## src/rtl/int_to_fp_converter.sv

```systemverilog
// int_to_fp_converter
//   Sequential two's-complement integer to IEEE-style single-precision float
//   converter. It shifts one leading zero out per cycle, spends one cycle
//   rounding (round-to-nearest-even), and then holds the result until the
//   consumer accepts it. Only one conversion is in flight at a time.
//
//   Optional build macro: INT_TO_FP_FAST_NORM_EN
//     When defined, NORM shifts by 8 in a single cycle whenever the top 8
//     magnitude bits are all zero. Results are bit-identical to the default
//     build; only the latency changes.
//
//   Ports:
//     clk          clock, rising edge
//     reset        synchronous active-high reset
//     in_valid     in_int is valid
//     in_ready     converter can accept an input (IDLE only)
//     in_int       signed integer operand, INT_WIDTH bits
//     out_valid    out_fp / out_inexact are valid
//     out_ready    downstream accepts the result
//     out_fp       packed {sign, exp, frac}
//     out_inexact  discarded bits were non-zero
module int_to_fp_converter #(
  parameter int unsigned INT_WIDTH     = 32,
  parameter int unsigned EXPONENT_BITS = 8,
  parameter int unsigned FRACTION_BITS = 23
) (
  input  logic                                     clk,
  input  logic                                     reset,
  input  logic                                     in_valid,
  output logic                                     in_ready,
  input  logic [INT_WIDTH-1:0]                     in_int,
  output logic                                     out_valid,
  input  logic                                     out_ready,
  output logic [EXPONENT_BITS+FRACTION_BITS:0]     out_fp,
  output logic                                     out_inexact
);

  localparam int unsigned FP_WIDTH  = 1 + EXPONENT_BITS + FRACTION_BITS;
  // Bits of the normalised magnitude below the guard bit (sticky region).
  localparam int unsigned LOW_BITS  = INT_WIDTH - 2 - FRACTION_BITS;
  localparam int unsigned BIAS      = (1 << (EXPONENT_BITS - 1)) - 1;
  localparam logic [EXPONENT_BITS-1:0] EXP_INIT =
    EXPONENT_BITS'(BIAS + INT_WIDTH - 1);
  localparam logic [INT_WIDTH-1:0] LOW_MASK =
    (INT_WIDTH'(1) << LOW_BITS) - INT_WIDTH'(1);
`ifdef INT_TO_FP_FAST_NORM_EN
  localparam int unsigned FAST_STEP = 8;
`endif

  typedef enum logic [1:0] {
    IDLE  = 2'd0,
    NORM  = 2'd1,
    ROUND = 2'd2,
    DONE  = 2'd3
  } state_t;

  state_t                       state_q, state_d;
  logic [INT_WIDTH-1:0]         mag_q, mag_d;
  logic [EXPONENT_BITS-1:0]     exp_q, exp_d;
  logic                         sign_q, sign_d;
  logic                         in_ready_q, in_ready_d;
  logic                         out_valid_q, out_valid_d;
  logic [FP_WIDTH-1:0]          out_fp_q, out_fp_d;
  logic                         out_inexact_q, out_inexact_d;

  // Rounding datapath, evaluated from the normalised magnitude.
  logic [FRACTION_BITS-1:0]     frac_trunc;
  logic [FRACTION_BITS:0]       frac_sum;
  logic                         guard_bit;
  logic                         sticky_bit;
  logic                         round_up;
  logic [FRACTION_BITS-1:0]     frac_rnd;
  logic [EXPONENT_BITS-1:0]     exp_rnd;

  assign frac_trunc = mag_q[INT_WIDTH-2 -: FRACTION_BITS];
  assign guard_bit  = mag_q[LOW_BITS];
  assign sticky_bit = |(mag_q & LOW_MASK);
  assign round_up   = guard_bit & (sticky_bit | frac_trunc[0]);
  assign frac_sum   = {1'b0, frac_trunc} + (FRACTION_BITS+1)'(1);
  assign frac_rnd   = round_up ? frac_sum[FRACTION_BITS-1:0] : frac_trunc;
  // A carry out of the fraction means the mantissa rolled over to 1.0 x 2^(e+1).
  assign exp_rnd    = (round_up && frac_sum[FRACTION_BITS])
                      ? exp_q + EXPONENT_BITS'(1) : exp_q;

  // Next-state and datapath update.
  always_comb begin
    state_d       = state_q;
    mag_d         = mag_q;
    exp_d         = exp_q;
    sign_d        = sign_q;
    in_ready_d    = in_ready_q;
    out_valid_d   = out_valid_q;
    out_fp_d      = out_fp_q;
    out_inexact_d = out_inexact_q;

    case (state_q)
      IDLE: begin
        if (in_valid && in_ready_q) begin
          sign_d     = in_int[INT_WIDTH-1];
          // Negation wraps the most negative input onto 2^(INT_WIDTH-1), which is its magnitude.
          mag_d      = in_int[INT_WIDTH-1] ? (~in_int + INT_WIDTH'(1)) : in_int;
          exp_d      = EXP_INIT;
          in_ready_d = 1'b0;
          if (in_int == '0) begin
            state_d       = DONE;
            out_fp_d      = '0;
            out_inexact_d = 1'b0;
            out_valid_d   = 1'b1;
          end else begin
            state_d = NORM;
          end
        end
      end

      NORM: begin
        if (mag_q[INT_WIDTH-1]) begin
          state_d = ROUND;
`ifdef INT_TO_FP_FAST_NORM_EN
        end else if (mag_q[INT_WIDTH-1 -: FAST_STEP] == '0) begin
          mag_d = mag_q << FAST_STEP;
          exp_d = exp_q - EXPONENT_BITS'(FAST_STEP);
`endif
        end else begin
          mag_d = mag_q << 1;
          exp_d = exp_q - EXPONENT_BITS'(1);
        end
      end

      ROUND: begin
        exp_d         = exp_rnd;
        out_fp_d      = {sign_q, exp_rnd, frac_rnd};
        out_inexact_d = guard_bit | sticky_bit;
        out_valid_d   = 1'b1;
        state_d       = DONE;
      end

      DONE: begin
        if (out_ready) begin
          out_valid_d = 1'b0;
          in_ready_d  = 1'b1;
          state_d     = IDLE;
        end
      end

      default: begin
        state_d = IDLE;
      end
    endcase
  end

  // State and output registers.
  always_ff @(posedge clk) begin
    if (reset) begin
      state_q       <= IDLE;
      mag_q         <= '0;
      exp_q         <= '0;
      sign_q        <= 1'b0;
      in_ready_q    <= 1'b1;
      out_valid_q   <= 1'b0;
      out_fp_q      <= '0;
      out_inexact_q <= 1'b0;
    end else begin
      state_q       <= state_d;
      mag_q         <= mag_d;
      exp_q         <= exp_d;
      sign_q        <= sign_d;
      in_ready_q    <= in_ready_d;
      out_valid_q   <= out_valid_d;
      out_fp_q      <= out_fp_d;
      out_inexact_q <= out_inexact_d;
    end
  end

  assign in_ready    = in_ready_q;
  assign out_valid   = out_valid_q;
  assign out_fp      = out_fp_q;
  assign out_inexact = out_inexact_q;

endmodule

```

## config.mk

```make
export PLATFORM = asap7
export DESIGN_NAME = int_to_fp_converter
export DESIGN_NICKNAME = d
export VERILOG_FILES = /design/src/rtl/int_to_fp_converter.sv
export SDC_FILE = /design/constraint.sdc
export NUM_CORES = 1
export LEC_CHECK = 0
export BUFFER_PORTS_ARGS = -buffer_cell BUFx2_ASAP7_75t_R
export CAP_MARGIN = 20
export CORE_MARGIN = 1
export CORE_UTILIZATION = 60
export CORNER = BC
export CTS_BUF_LIST = BUFx8_ASAP7_75t_R
export CTS_CLUSTER_DIAMETER = 10
export DETAILED_ROUTE_END_ITERATION = 10
export HOLD_SLACK_MARGIN = 10.0
export PLACE_DENSITY = 0.83
export SETUP_SLACK_MARGIN = 30.0
export SLEW_MARGIN = 20
export SYNTH_ARGS = -nofsm -noshare
export SYNTH_HDL_FRONTEND = slang
export SYNTH_SLANG_ARGS = --single-unit
```

## constraint.sdc

```tcl
# times in ps, capacitances in fF
create_clock -name clk -period 558 [get_ports clk]
set_input_delay 55.8 -clock clk [delete_from_list [all_inputs] [get_ports clk]]
set_output_delay 55.8 -clock clk [all_outputs]
set_load 10 [all_outputs]
```

==> impl_metrics.json, run 1 <==
{
  "status": "complete, no violations",
  "max_freq_ghz": 2.71,
  "syn_nets": 612,
  "ant_nets": 0,
  "hold_viol_final": 0,
  "yosysWarnings": 1,
  "setup_violations": 0,
  "period_needed_ps": 369,
  "syn_area_per_cell_um2": 0.127,
  "finalInstanceArea_um2": 79.5,
  "crit_family": "simple AND/OR/NAND/NOR gates",
  "cts_made_buffers": 9,
  "p_leak_nw": 49.4,
  "cts.sinks": 78,
  "drt-total-wl_um": 1470,
  "synthDistinctLibCells": 30,
  "row_count": 40,
  "skew_ps": 3.01,
  "tns_ps": 0,
  "dpl.hpwl_um": 1070,
  "r2r_start": "state_q[0]",
  "crit_start": "state_q[0]",
  "maxSlewHeadroom": 0.476,
  "grt_pass1_vias": 5091,
  "path_cells": "INVx1 -> AND3x1 -> NOR2x1 -> BUFx3 -> AOI211x1",
  "r2r_end": "mag_q[7]",
  "worstPathMaxFanout": 30,
  "synthCells": 576,
  "hold_end": "state_q[1]",
  "wl_per_cell_um": 2.10,
  "rsz0062_at_grt": "false",
  "tritoncts": "done",
  "overflow": 0,
  "layout-drive-gt1-share": 0.374,
  "powerDensity_nw_per_um2": 12800,
  "grt_usage": 0.107,
  "power_mw": 1.02,
  "hp-class": "in -> reg",
  "die_w_um": 13.0,
  "post_cts_resized": 0,
  "cp_num_buf_inv": 2,
  "reg2regPathDepth": 5,
  "drt_pass1_iterations": 4,
  "start_util": 0.618,
  "coreArea_um2": 118,
  "ys.flop_type": "DFFHQNx1",
  "async_flop_share": 0,
  "drv_cap": 0,
  "drc": 0,
  "grt_max_degree": 42,
  "clk_pin_slew_ps": 14,
  "gp_congestion": 0.557,
  "clock-root-buffer": "BUFx8",
  "via_per_inst": 7.90,
  "hold_depth": 3,
  "critPathLaunchType": "register",
  "critPathRequiredTime_ps": 585,
  "die_area_um2": 170,
  "slowest_stage": "NOR2x1",
  "dpl-instance-area_um2": 77.4,
  "postCtsSetupBuffers": 0,
  "ios": 71,
  "ir_drop_v": 0.00600,
  "syn_area_um2": 73.1,
  "drv_slew": 0,
  "h-tree-depth": 3,
  "numPortBuffers": 70,
  "yosysSeqAreaShare": 0.311,
  "cp_data_arrival_time_ps": 396,
  "crit_type": "reg -> reg",
  "clock_latency_ps": 42,
  "cpPeakStageDelay_ps": 87,
  "area_growth_pct": 8.77,
  "fill_cells": 631,
  "hold_path_startpoint": "out_ready",
  "vias": 5532,
  "num_antenna_cells": 0,
  "drt_iter0_drc": 127,
  "critPathCaptureType": "register",
  "worstMarginPinSlew_ps": 168,
  "ys_ff_latch": 78,
  "fin_nets": 651,
  "reg2reg_slack_ps": 189,
  "final.period_utilization": 0.661,
  "ctsHoldBuffers": 0,
  "grt_pass1_wl_um": 2370,
  "clock_path_buffers": 2,
  "die_h_um": 13.0
}
worst max path at each step:
stage                 end  slack [ps]  cells past startpoint
2_1_floorplan  out_fp[20]         298                      8
3_3_place_gp    mag_q[22]         201                      5
3_5_place_dp    mag_q[22]         196                      5
4_1_cts          mag_q[7]         199                      5
5_1_grt          mag_q[5]         181                      5
6_report         mag_q[7]         189                      5
cell type report:
class,instances,area [µm²],share of cell area
multi-input combinational,406,45.0,0.566
sequential,78,22.7,0.286
inverter,48,2.10,0.0264
timing repair buffer,72,5.28,0.0664
clock inverter,7,0.510,0.00642
tap,80,2.33,0.0293
clock buffer,9,1.57,0.0198
state kept, by name (all words and copies together), names as in the netlist:
name and cells:
sign_q 1, out_inexact 1, mag_q 32, state_q 2, out_fp 32, exp_q 8, in_ready 1, out_valid 1
kinds of logic after synthesis:
logic type,Yosys count,share of synthesized area
xor gates and xnor gates,44,0.0965
and+or+nand+nor,184,0.229
buffers and inverters,92,0.0736
DFF,78,0.311
AOI/OAI and AO/OA,178,0.290
metrics by stage:
stage | utilization | setup WS [ps] | hold WS [ps] | cells
floorplan | - | 298 | 40.9 | 576
global placement | 0.654 | 201 | 42.4 | 684
detailed placement | 0.654 | 196 | 43.4 | 684
CTS | 0.672 | 199 | 35.9 | 700
global route | 0.672 | 181 | 36.2 | 700
finish | 0.672 | 189 | 36.4 | 700
cell usage after synthesis, types with 2 or more instances:
cell / count / area share
DFFHQNx1: 78 / 0.31
XOR2x2: 19 / 0.042
OR5x1: 5 / 0.0080
OAI22x1: 3 / 0.0060
OR3x1: 38 / 0.045
AO21x1: 44 / 0.053
OR2x2: 11 / 0.013
AND4x1: 5 / 0.0070
BUFx2: 43 / 0.043
AO221x1: 4 / 0.0080
AO32x1: 28 / 0.045
AND2x2: 45 / 0.054
INVx1: 48 / 0.029
AND3x1: 13 / 0.016
OA211x2: 4 / 0.0064
OA22x2: 2 / 0.0040
OAI21x1: 19 / 0.030
XNOR2x2: 25 / 0.055
AOI21x1: 8 / 0.013
OR4x1: 25 / 0.035
AOI211x1: 18 / 0.043
NOR2x1: 8 / 0.0096
NAND2x1: 33 / 0.039
AOI221x1: 8 / 0.022
OA21x2: 36 / 0.050
AO33x2: 2 / 0.0040
per-layer routing:
layer	track usage	routed length, µm	up-vias	share of wire
M2	0.239	525	2958	0.36
M1	-	-	2139	-
M5	0.0357	53	0	0.036
M7	0	0	-	0
M6	0	0	0	0
M4	0.0267	160	52	0.11
M3	0.221	728	383	0.50
worst min-delay path, cell delays in order:
cell and delay (ps):
BUFx2 13, OR3x1 13, AOI21x1 7
cell usage in the layout (no fill, tap or decap), types with 9 or more instances in the layout:
master    synthesis  final
OR4x1            25     25
XNOR2x2          25     25
INVx1            48     50
OR3x1            38     38
OA21x2           36     36
AND2x2           45     45
XOR2x2           19     19
AOI211x1         18     18
BUFx2            43     70
AO21x1           44     44
AND3x1           13     13
NAND2x1          33     33
AO32x1           28     28
BUFx8             0      9
OR2x2            11     11
DFFHQNx1         78     78
OAI21x1          19     19
power by group:
| part | internal, mW | switching (mW) |
|---|---|---|
| sequential | 0.311 | 0.0846 |
| combinational | 0.220 | 0.239 |
| clock | 0.0791 | 0.0830 |
Power figures use the tool's default switching activity.
==> inputs of run 2 (changes only) <==
--- a/config.mk
+++ b/config.mk
@@ -8,13 +8,13 @@
 export BUFFER_PORTS_ARGS = -buffer_cell BUFx2_ASAP7_75t_R
 export CAP_MARGIN = 20
 export CORE_MARGIN = 1
-export CORE_UTILIZATION = 60
+export CORE_UTILIZATION = 54
 export CORNER = BC
 export CTS_BUF_LIST = BUFx8_ASAP7_75t_R
 export CTS_CLUSTER_DIAMETER = 10
 export DETAILED_ROUTE_END_ITERATION = 10
 export HOLD_SLACK_MARGIN = 10.0
-export PLACE_DENSITY = 0.83
+export PLACE_DENSITY = 0.79
 export SETUP_SLACK_MARGIN = 30.0
 export SLEW_MARGIN = 20
 export SYNTH_ARGS = -nofsm -noshare
==> constraint.sdc (replaced) <==
# times in ps, capacitances in fF
create_clock -name clk -period 300 [get_ports clk]
set_input_delay 30 -clock clk [delete_from_list [all_inputs] [get_ports clk]]
set_output_delay 30 -clock clk [all_outputs]
set_load 10 [all_outputs]
==> run 2 against run 1 <==
  * Clock power up 95%
  * Clock skew fell by 0.58 ps
  * Sequential power grew 78%
  * Worst hold slack worse by 19 ps
  * Critical path depth up 2
  * Largest cell class unchanged
  * Count of clock-buffer cells in the layout increased by 2
==> impl_metrics.json, run 2 (synthesis gave the netlist of run 1 again) <==
{
  "status": "complete, no violations",
  "cpPeakStageDelay_ps": 50,
  "rsz0062_at_grt": "false",
  "drt_iter0_drc": 134,
  "critPathRequiredTime_ps": 338,
  "clock-root-buffer": "BUFx8",
  "grt_pass1_vias": 5241,
  "skew_ps": 2.42,
  "drt-total-wl_um": 1550,
  "clk_pin_slew_ps": 12,
  "die_w_um": 13.6,
  "ff_latch_area_um2": 22.7,
  "clock_latency_ps": 42,
  "powerDensity_nw_per_um2": 23700,
  "tns_ps": 0,
  "gp_congestion": 0.585,
  "grt_max_degree": 41,
  "slowest_stage": "OR5x2",
  "crit_type": "reg -> reg",
  "pre_cts_slack_ps": 23.7,
  "cts.sinks": 78,
  "via_per_inst": 7.81,
  "worstMarginPinSlew_ps": 117,
  "h-tree-depth": 3,
  "vias": 5645,
  "ant_nets": 0,
  "p_int_mw": 1.18,
  "mostFrequentLayoutCells": "DFFHQNx1 (78), BUFx2 (71), INVx1 (49)",
  "critPathCaptureType": "register",
  "clkPwrFrac": 0.164,
  "max_freq_ghz": 3.79,
  "fill_cells": 693,
  "die_area_um2": 186,
  "layout-drive-gt1-share": 0.397,
  "numPortBuffers": 70,
  "grt_usage": 0.106,
  "p_sw_mw": 0.755,
  "hold_viol_final": 0,
  "clock_path_buffers": 2,
  "worstPathMaxFanout": 9,
  "area_growth_pct": 11.4,
  "multi_input_area_um2": 45.0,
  "setup_slack_ps": 36.3,
  "fin_nets": 670,
  "final.period_utilization": 0.879,
  "ir_drop_v": 0.00715,
  "drv_cap": 0,
  "tritoncts": "done",
  "cts_made_buffers": 9,
  "start_util": 0.555,
  "wl_per_cell_um": 2.14,
  "dpl.hpwl_um": 1110,
  "cp_data_arrival_time_ps": 302,
  "final_common_cell": "DFFHQNx1",
  "row_count": 42,
  "hp-class": "in -> reg",
  "setup_violations": 0,
  "drc": 0,
  "drv_slew": 0,
  "combPwrFrac": 0.471,
  "period_needed_ps": 264,
  "overflow": 0,
  "ios": 71,
  "die_h_um": 13.6,
  "critPathLaunchType": "register",
  "p_sw_frac": 0.391,
  "seq_power_share": 0.365,
  "num_antenna_cells": 0,
  "grt_pass1_wl_um": 2490,
  "crit_family": "simple AND/OR/NAND/NOR gates",
  "coreArea_um2": 132,
  "maxSlewHeadroom": 0.634,
  "cp_num_buf_inv": 1,
  "path_cells": "OR5x2 -> OR4x2 -> BUFx3 -> OR4x1 -> OR2x2 -> AO32x1 -> AND2x2",
  "p_leak_nw": 51.7,
  "drt_pass1_iterations": 4
}
run 2: tightest hold or removal path: stages:
cell	delay, ps
BUFx2	13
XNOR2x2	17
AOI221x1	10
run 2: what timing repair did:
action | 4_1_cts | 5_1_grt
pin swaps | 0 | 1
hold buffers | 1 | 0
gates cloned | 0 | 0
resized for setup | 1 | 1
setup buffers | 0 | 2
endpoints found under the hold margin | 1 | 0
endpoints found under the setup margin | 3 | 5
run 2: final cells by class:
cell class,count,share of cell area
multi-input combinational,406,0.553
timing repair buffer,91,0.0850
inverter,48,0.0258
clock inverter,5,0.00358
clock buffer,11,0.0236
tap,84,0.0301
sequential,78,0.279
run 2: routing by layer:
layer  routed length, µm  GRT usage
M2                   572      0.239
M3                   752      0.209
M4                   176     0.0348
M5                    49     0.0329
M6                     0          0
M7                     0          0
run 2: final timing paths:
kind                    from          to  slack, ps  cells after the start
setup / recovery   mag_q[11]  out_fp[16]         36                      7
hold / removal    in_int[13]   mag_q[13]         17                      3
setup reg to reg   mag_q[11]  out_fp[16]         36                      7
hold reg to reg     mag_q[1]    mag_q[1]         44                      1
run 2: through the flow:
step / total power, mW / hold WS [ps] / std cells / utilization / instance area (µm²)
floorplan: 1.51 / 38.0 / 576 / - / 73.1
global placement: 1.61 / 42.6 / 704 / 0.600 / 79.0
detailed placement: 1.62 / 42.8 / 704 / 0.600 / 79.0
CTS: 1.93 / 16.4 / 721 / 0.617 / 81.3
global route: 1.99 / 15.9 / 723 / 0.619 / 81.5
finish: 1.93 / 17.4 / 723 / 0.619 / 81.5
run 2: power groups by stage:
| stage | logic [mW] | clock network, mW | registers (mW) |
|---|---|---|---|
| 2_1_floorplan | 0.829 | 0 | 0.683 |
| 3_3_place_gp | 0.894 | 0 | 0.714 |
| 3_5_place_dp | 0.903 | 0 | 0.718 |
| 4_1_cts | 0.907 | 0.318 | 0.705 |
| 5_1_grt | 0.947 | 0.330 | 0.714 |
| 6_report | 0.910 | 0.316 | 0.706 |
==> inputs of run 3 (changes only) <==
--- a/config.mk
+++ b/config.mk
@@ -7,6 +7,7 @@
 export LEC_CHECK = 0
 export BUFFER_PORTS_ARGS = -buffer_cell BUFx2_ASAP7_75t_R
 export CAP_MARGIN = 20
+export CORE_ASPECT_RATIO = 1.25
 export CORE_MARGIN = 1
 export CORE_UTILIZATION = 54
 export CORNER = BC
@@ -16,6 +17,7 @@
 export HOLD_SLACK_MARGIN = 10.0
 export PLACE_DENSITY = 0.79
 export SETUP_SLACK_MARGIN = 30.0
+export SKIP_LAST_GASP = 1
 export SLEW_MARGIN = 20
 export SYNTH_ARGS = -nofsm -noshare
 export SYNTH_HDL_FRONTEND = slang
==> run 3 against run 2 <==
  * Worst hold slack improved by 1.7 ps
  * First-iteration DRC count is 52% higher
  * Combinational power about the same
  * Core utilization rose by 0.23 points
  * Sequential share of layout area is 0.085 points lower
  * Register-to-register slack barely moved
  * Cell area increased by 0.30%
  * Setup slack better by 0.37 ps
  * Critical path type unchanged
==> impl_metrics.json, run 3 (synthesis gave the netlist of run 1 again) <==
{
  "ff_latch_area_um2": 22.7,
  "cp_data_arrival_time_ps": 295,
  "drt_pass1_iterations": 4,
  "gp_congestion": 0.538,
  "path_cells": "OR5x1 -> OR4x2 -> OR4x1 -> OR3x1 -> XOR2x2 -> AO32x1",
  "worstMarginPinSlew_ps": 125,
  "reg2reg_slack_ps": 37,
  "fin_cells": 732,
  "dpl.hpwl_um": 1110,
  "dp_cells": 716,
  "skew_ps": 2.86,
  "critPathLaunchType": "register",
  "rsz0062_at_grt": "false",
  "hold_end": "mag_q[16]",
  "mostFrequentLayoutCells": "DFFHQNx1 (78), BUFx2 (71), INVx1 (48)",
  "r2r_start": "mag_q[9]",
  "wl_per_cell_um": 2.03,
  "worstPathMaxFanout": 12,
  "crit_type": "reg -> reg",
  "grt_pass1_vias": 5263,
  "clock_latency_ps": 42,
  "combPwrFrac": 0.472,
  "hold_depth": 3,
  "clk_pin_slew_ps": 13,
  "cts.sinks": 78,
  "drt_iter0_drc": 204,
  "setup_violations": 0,
  "die_area_um2": 186,
  "r2r_end": "out_fp[30]",
  "drt-total-wl_um": 1480,
  "dpl-instance-area_um2": 79.4,
  "num_antenna_cells": 0,
  "status": "complete, no violations",
  "clock-root-buffer": "BUFx8",
  "m4_length_um": 152,
  "drv_cap": 0,
  "crit_start": "mag_q[9]",
  "area_growth_pct": 11.7,
  "coreArea_um2": 132,
  "wl_m2_um": 541,
  "tritoncts": "done",
  "pre_cts_slack_ps": 29.1,
  "final.period_utilization": 0.878,
  "seq_power_share": 0.365,
  "via_per_inst": 7.52,
  "grt_pass1_wl_um": 2450,
  "hold_path_startpoint": "in_int[16]",
  "multi_input_area_um2": 45.0,
  "die_h_um": 15.0,
  "clock_path_buffers": 2,
  "drc": 0,
  "tns_ps": 0,
  "h-tree-depth": 3,
  "clkPwrFrac": 0.163,
  "p_sw_frac": 0.389,
  "ios": 71,
  "period_needed_ps": 263,
  "setup_slack_ps": 36.7,
  "p_int_mw": 1.18,
  "wl_m3_um": 750,
  "fin_nets": 670,
  "die_w_um": 12.4,
  "p_leak_nw": 51.5,
  "fill_cells": 706,
  "hp-class": "in -> reg",
  "ant_nets": 0,
  "highest_layer": "M5",
  "powerDensity_nw_per_um2": 23600,
  "grt_usage": 0.0990,
  "maxSlewHeadroom": 0.610,
  "finalInstanceArea_um2": 81.7,
  "row_count": 47,
  "layout-drive-gt1-share": 0.397,
  "grt_max_degree": 41,
  "hold_viol_final": 0,
  "slowest_stage": "DFFHQNx1",
  "vias": 5506,
  "drv_slew": 0,
  "p_sw_mw": 0.751,
  "cpPeakStageDelay_ps": 50,
  "ir_drop_v": 0.0113,
  "reg2regPathDepth": 6,
  "start_util": 0.556,
  "critPathCaptureType": "register",
  "numPortBuffers": 70,
  "final_common_cell": "DFFHQNx1",
  "overflow": 0,
  "cts_made_buffers": 9,
  "max_freq_ghz": 3.80,
  "critPathRequiredTime_ps": 332
}
==> run 3: cell types whose count changed in the layout (fill, tap and decap cells not counted), sizes merged <==
cell,before,now
INV,53,52
==> run 3: critical path: cells and delay by family (launching register included) <==
family / cells / cell delay [ps]
compound gates: 1 / 18
simple gates: 4 / 155
xor+xnor: 1 / 27
flops: 1 / 50
==> run 3: power by group through the flow <==
| stage | registers, mW | logic [mW] | clock network (mW) |
|---|---|---|---|
| 6_report | 0.705 | 0.910 | 0.314 |
| 5_1_grt | 0.713 | 0.946 | 0.327 |
| 4_1_cts | 0.704 | 0.909 | 0.315 |
| 3_5_place_dp | 0.717 | 0.906 | 0 |
| 3_3_place_gp | 0.714 | 0.895 | 0 |
| 2_1_floorplan | 0.683 | 0.829 | 0 |
==> run 3: worst max-delay path by stage <==
stage | endpoint | slack (ps) | cells after the start
after floorplan | exp_q[7] | 45 | 6
after global placement | exp_q[7] | 33 | 6
after detailed placement | exp_q[7] | 29 | 6
after CTS | out_fp[30] | 33 | 6
after global routing | out_fp[30] | 32 | 6
final | out_fp[30] | 37 | 6
==> run 3: metrics by stage <==
stage | hold WS (ps) | utilization | power, mW
after floorplan | 38.0 | - | 1.51
after global placement | 42.6 | 0.604 | 1.61
after detailed placement | 43.0 | 0.604 | 1.62
after CTS | 10.3 | 0.620 | 1.93
after global routing | 18.3 | 0.621 | 1.99
final | 19.1 | 0.621 | 1.93
==> run 3: layout make-up <==
class,count,share of cell area
multi-input combinational,406,0.551
sequential,78,0.278
timing repair buffer,91,0.0848
tap,94,0.0335
inverter,48,0.0257
clock buffer,11,0.0236
clock inverter,4,0.00321
==> run 3: per-layer routing <==
layer / track usage / up-vias
M2: 0.220 / 2997
M6: 0 / 0
M7: 0 / -
M5: 0.0270 / 0
M3: 0.204 / 295
M1: - / 2176
M4: 0.0293 / 38
==> run 3: repair_timing <==
action,4_1_cts,5_1_grt
hold buffers,0,1
resized for setup,0,1
endpoints found under the setup margin,0,2
hold endpoints to repair,0,1
setup buffers,0,0
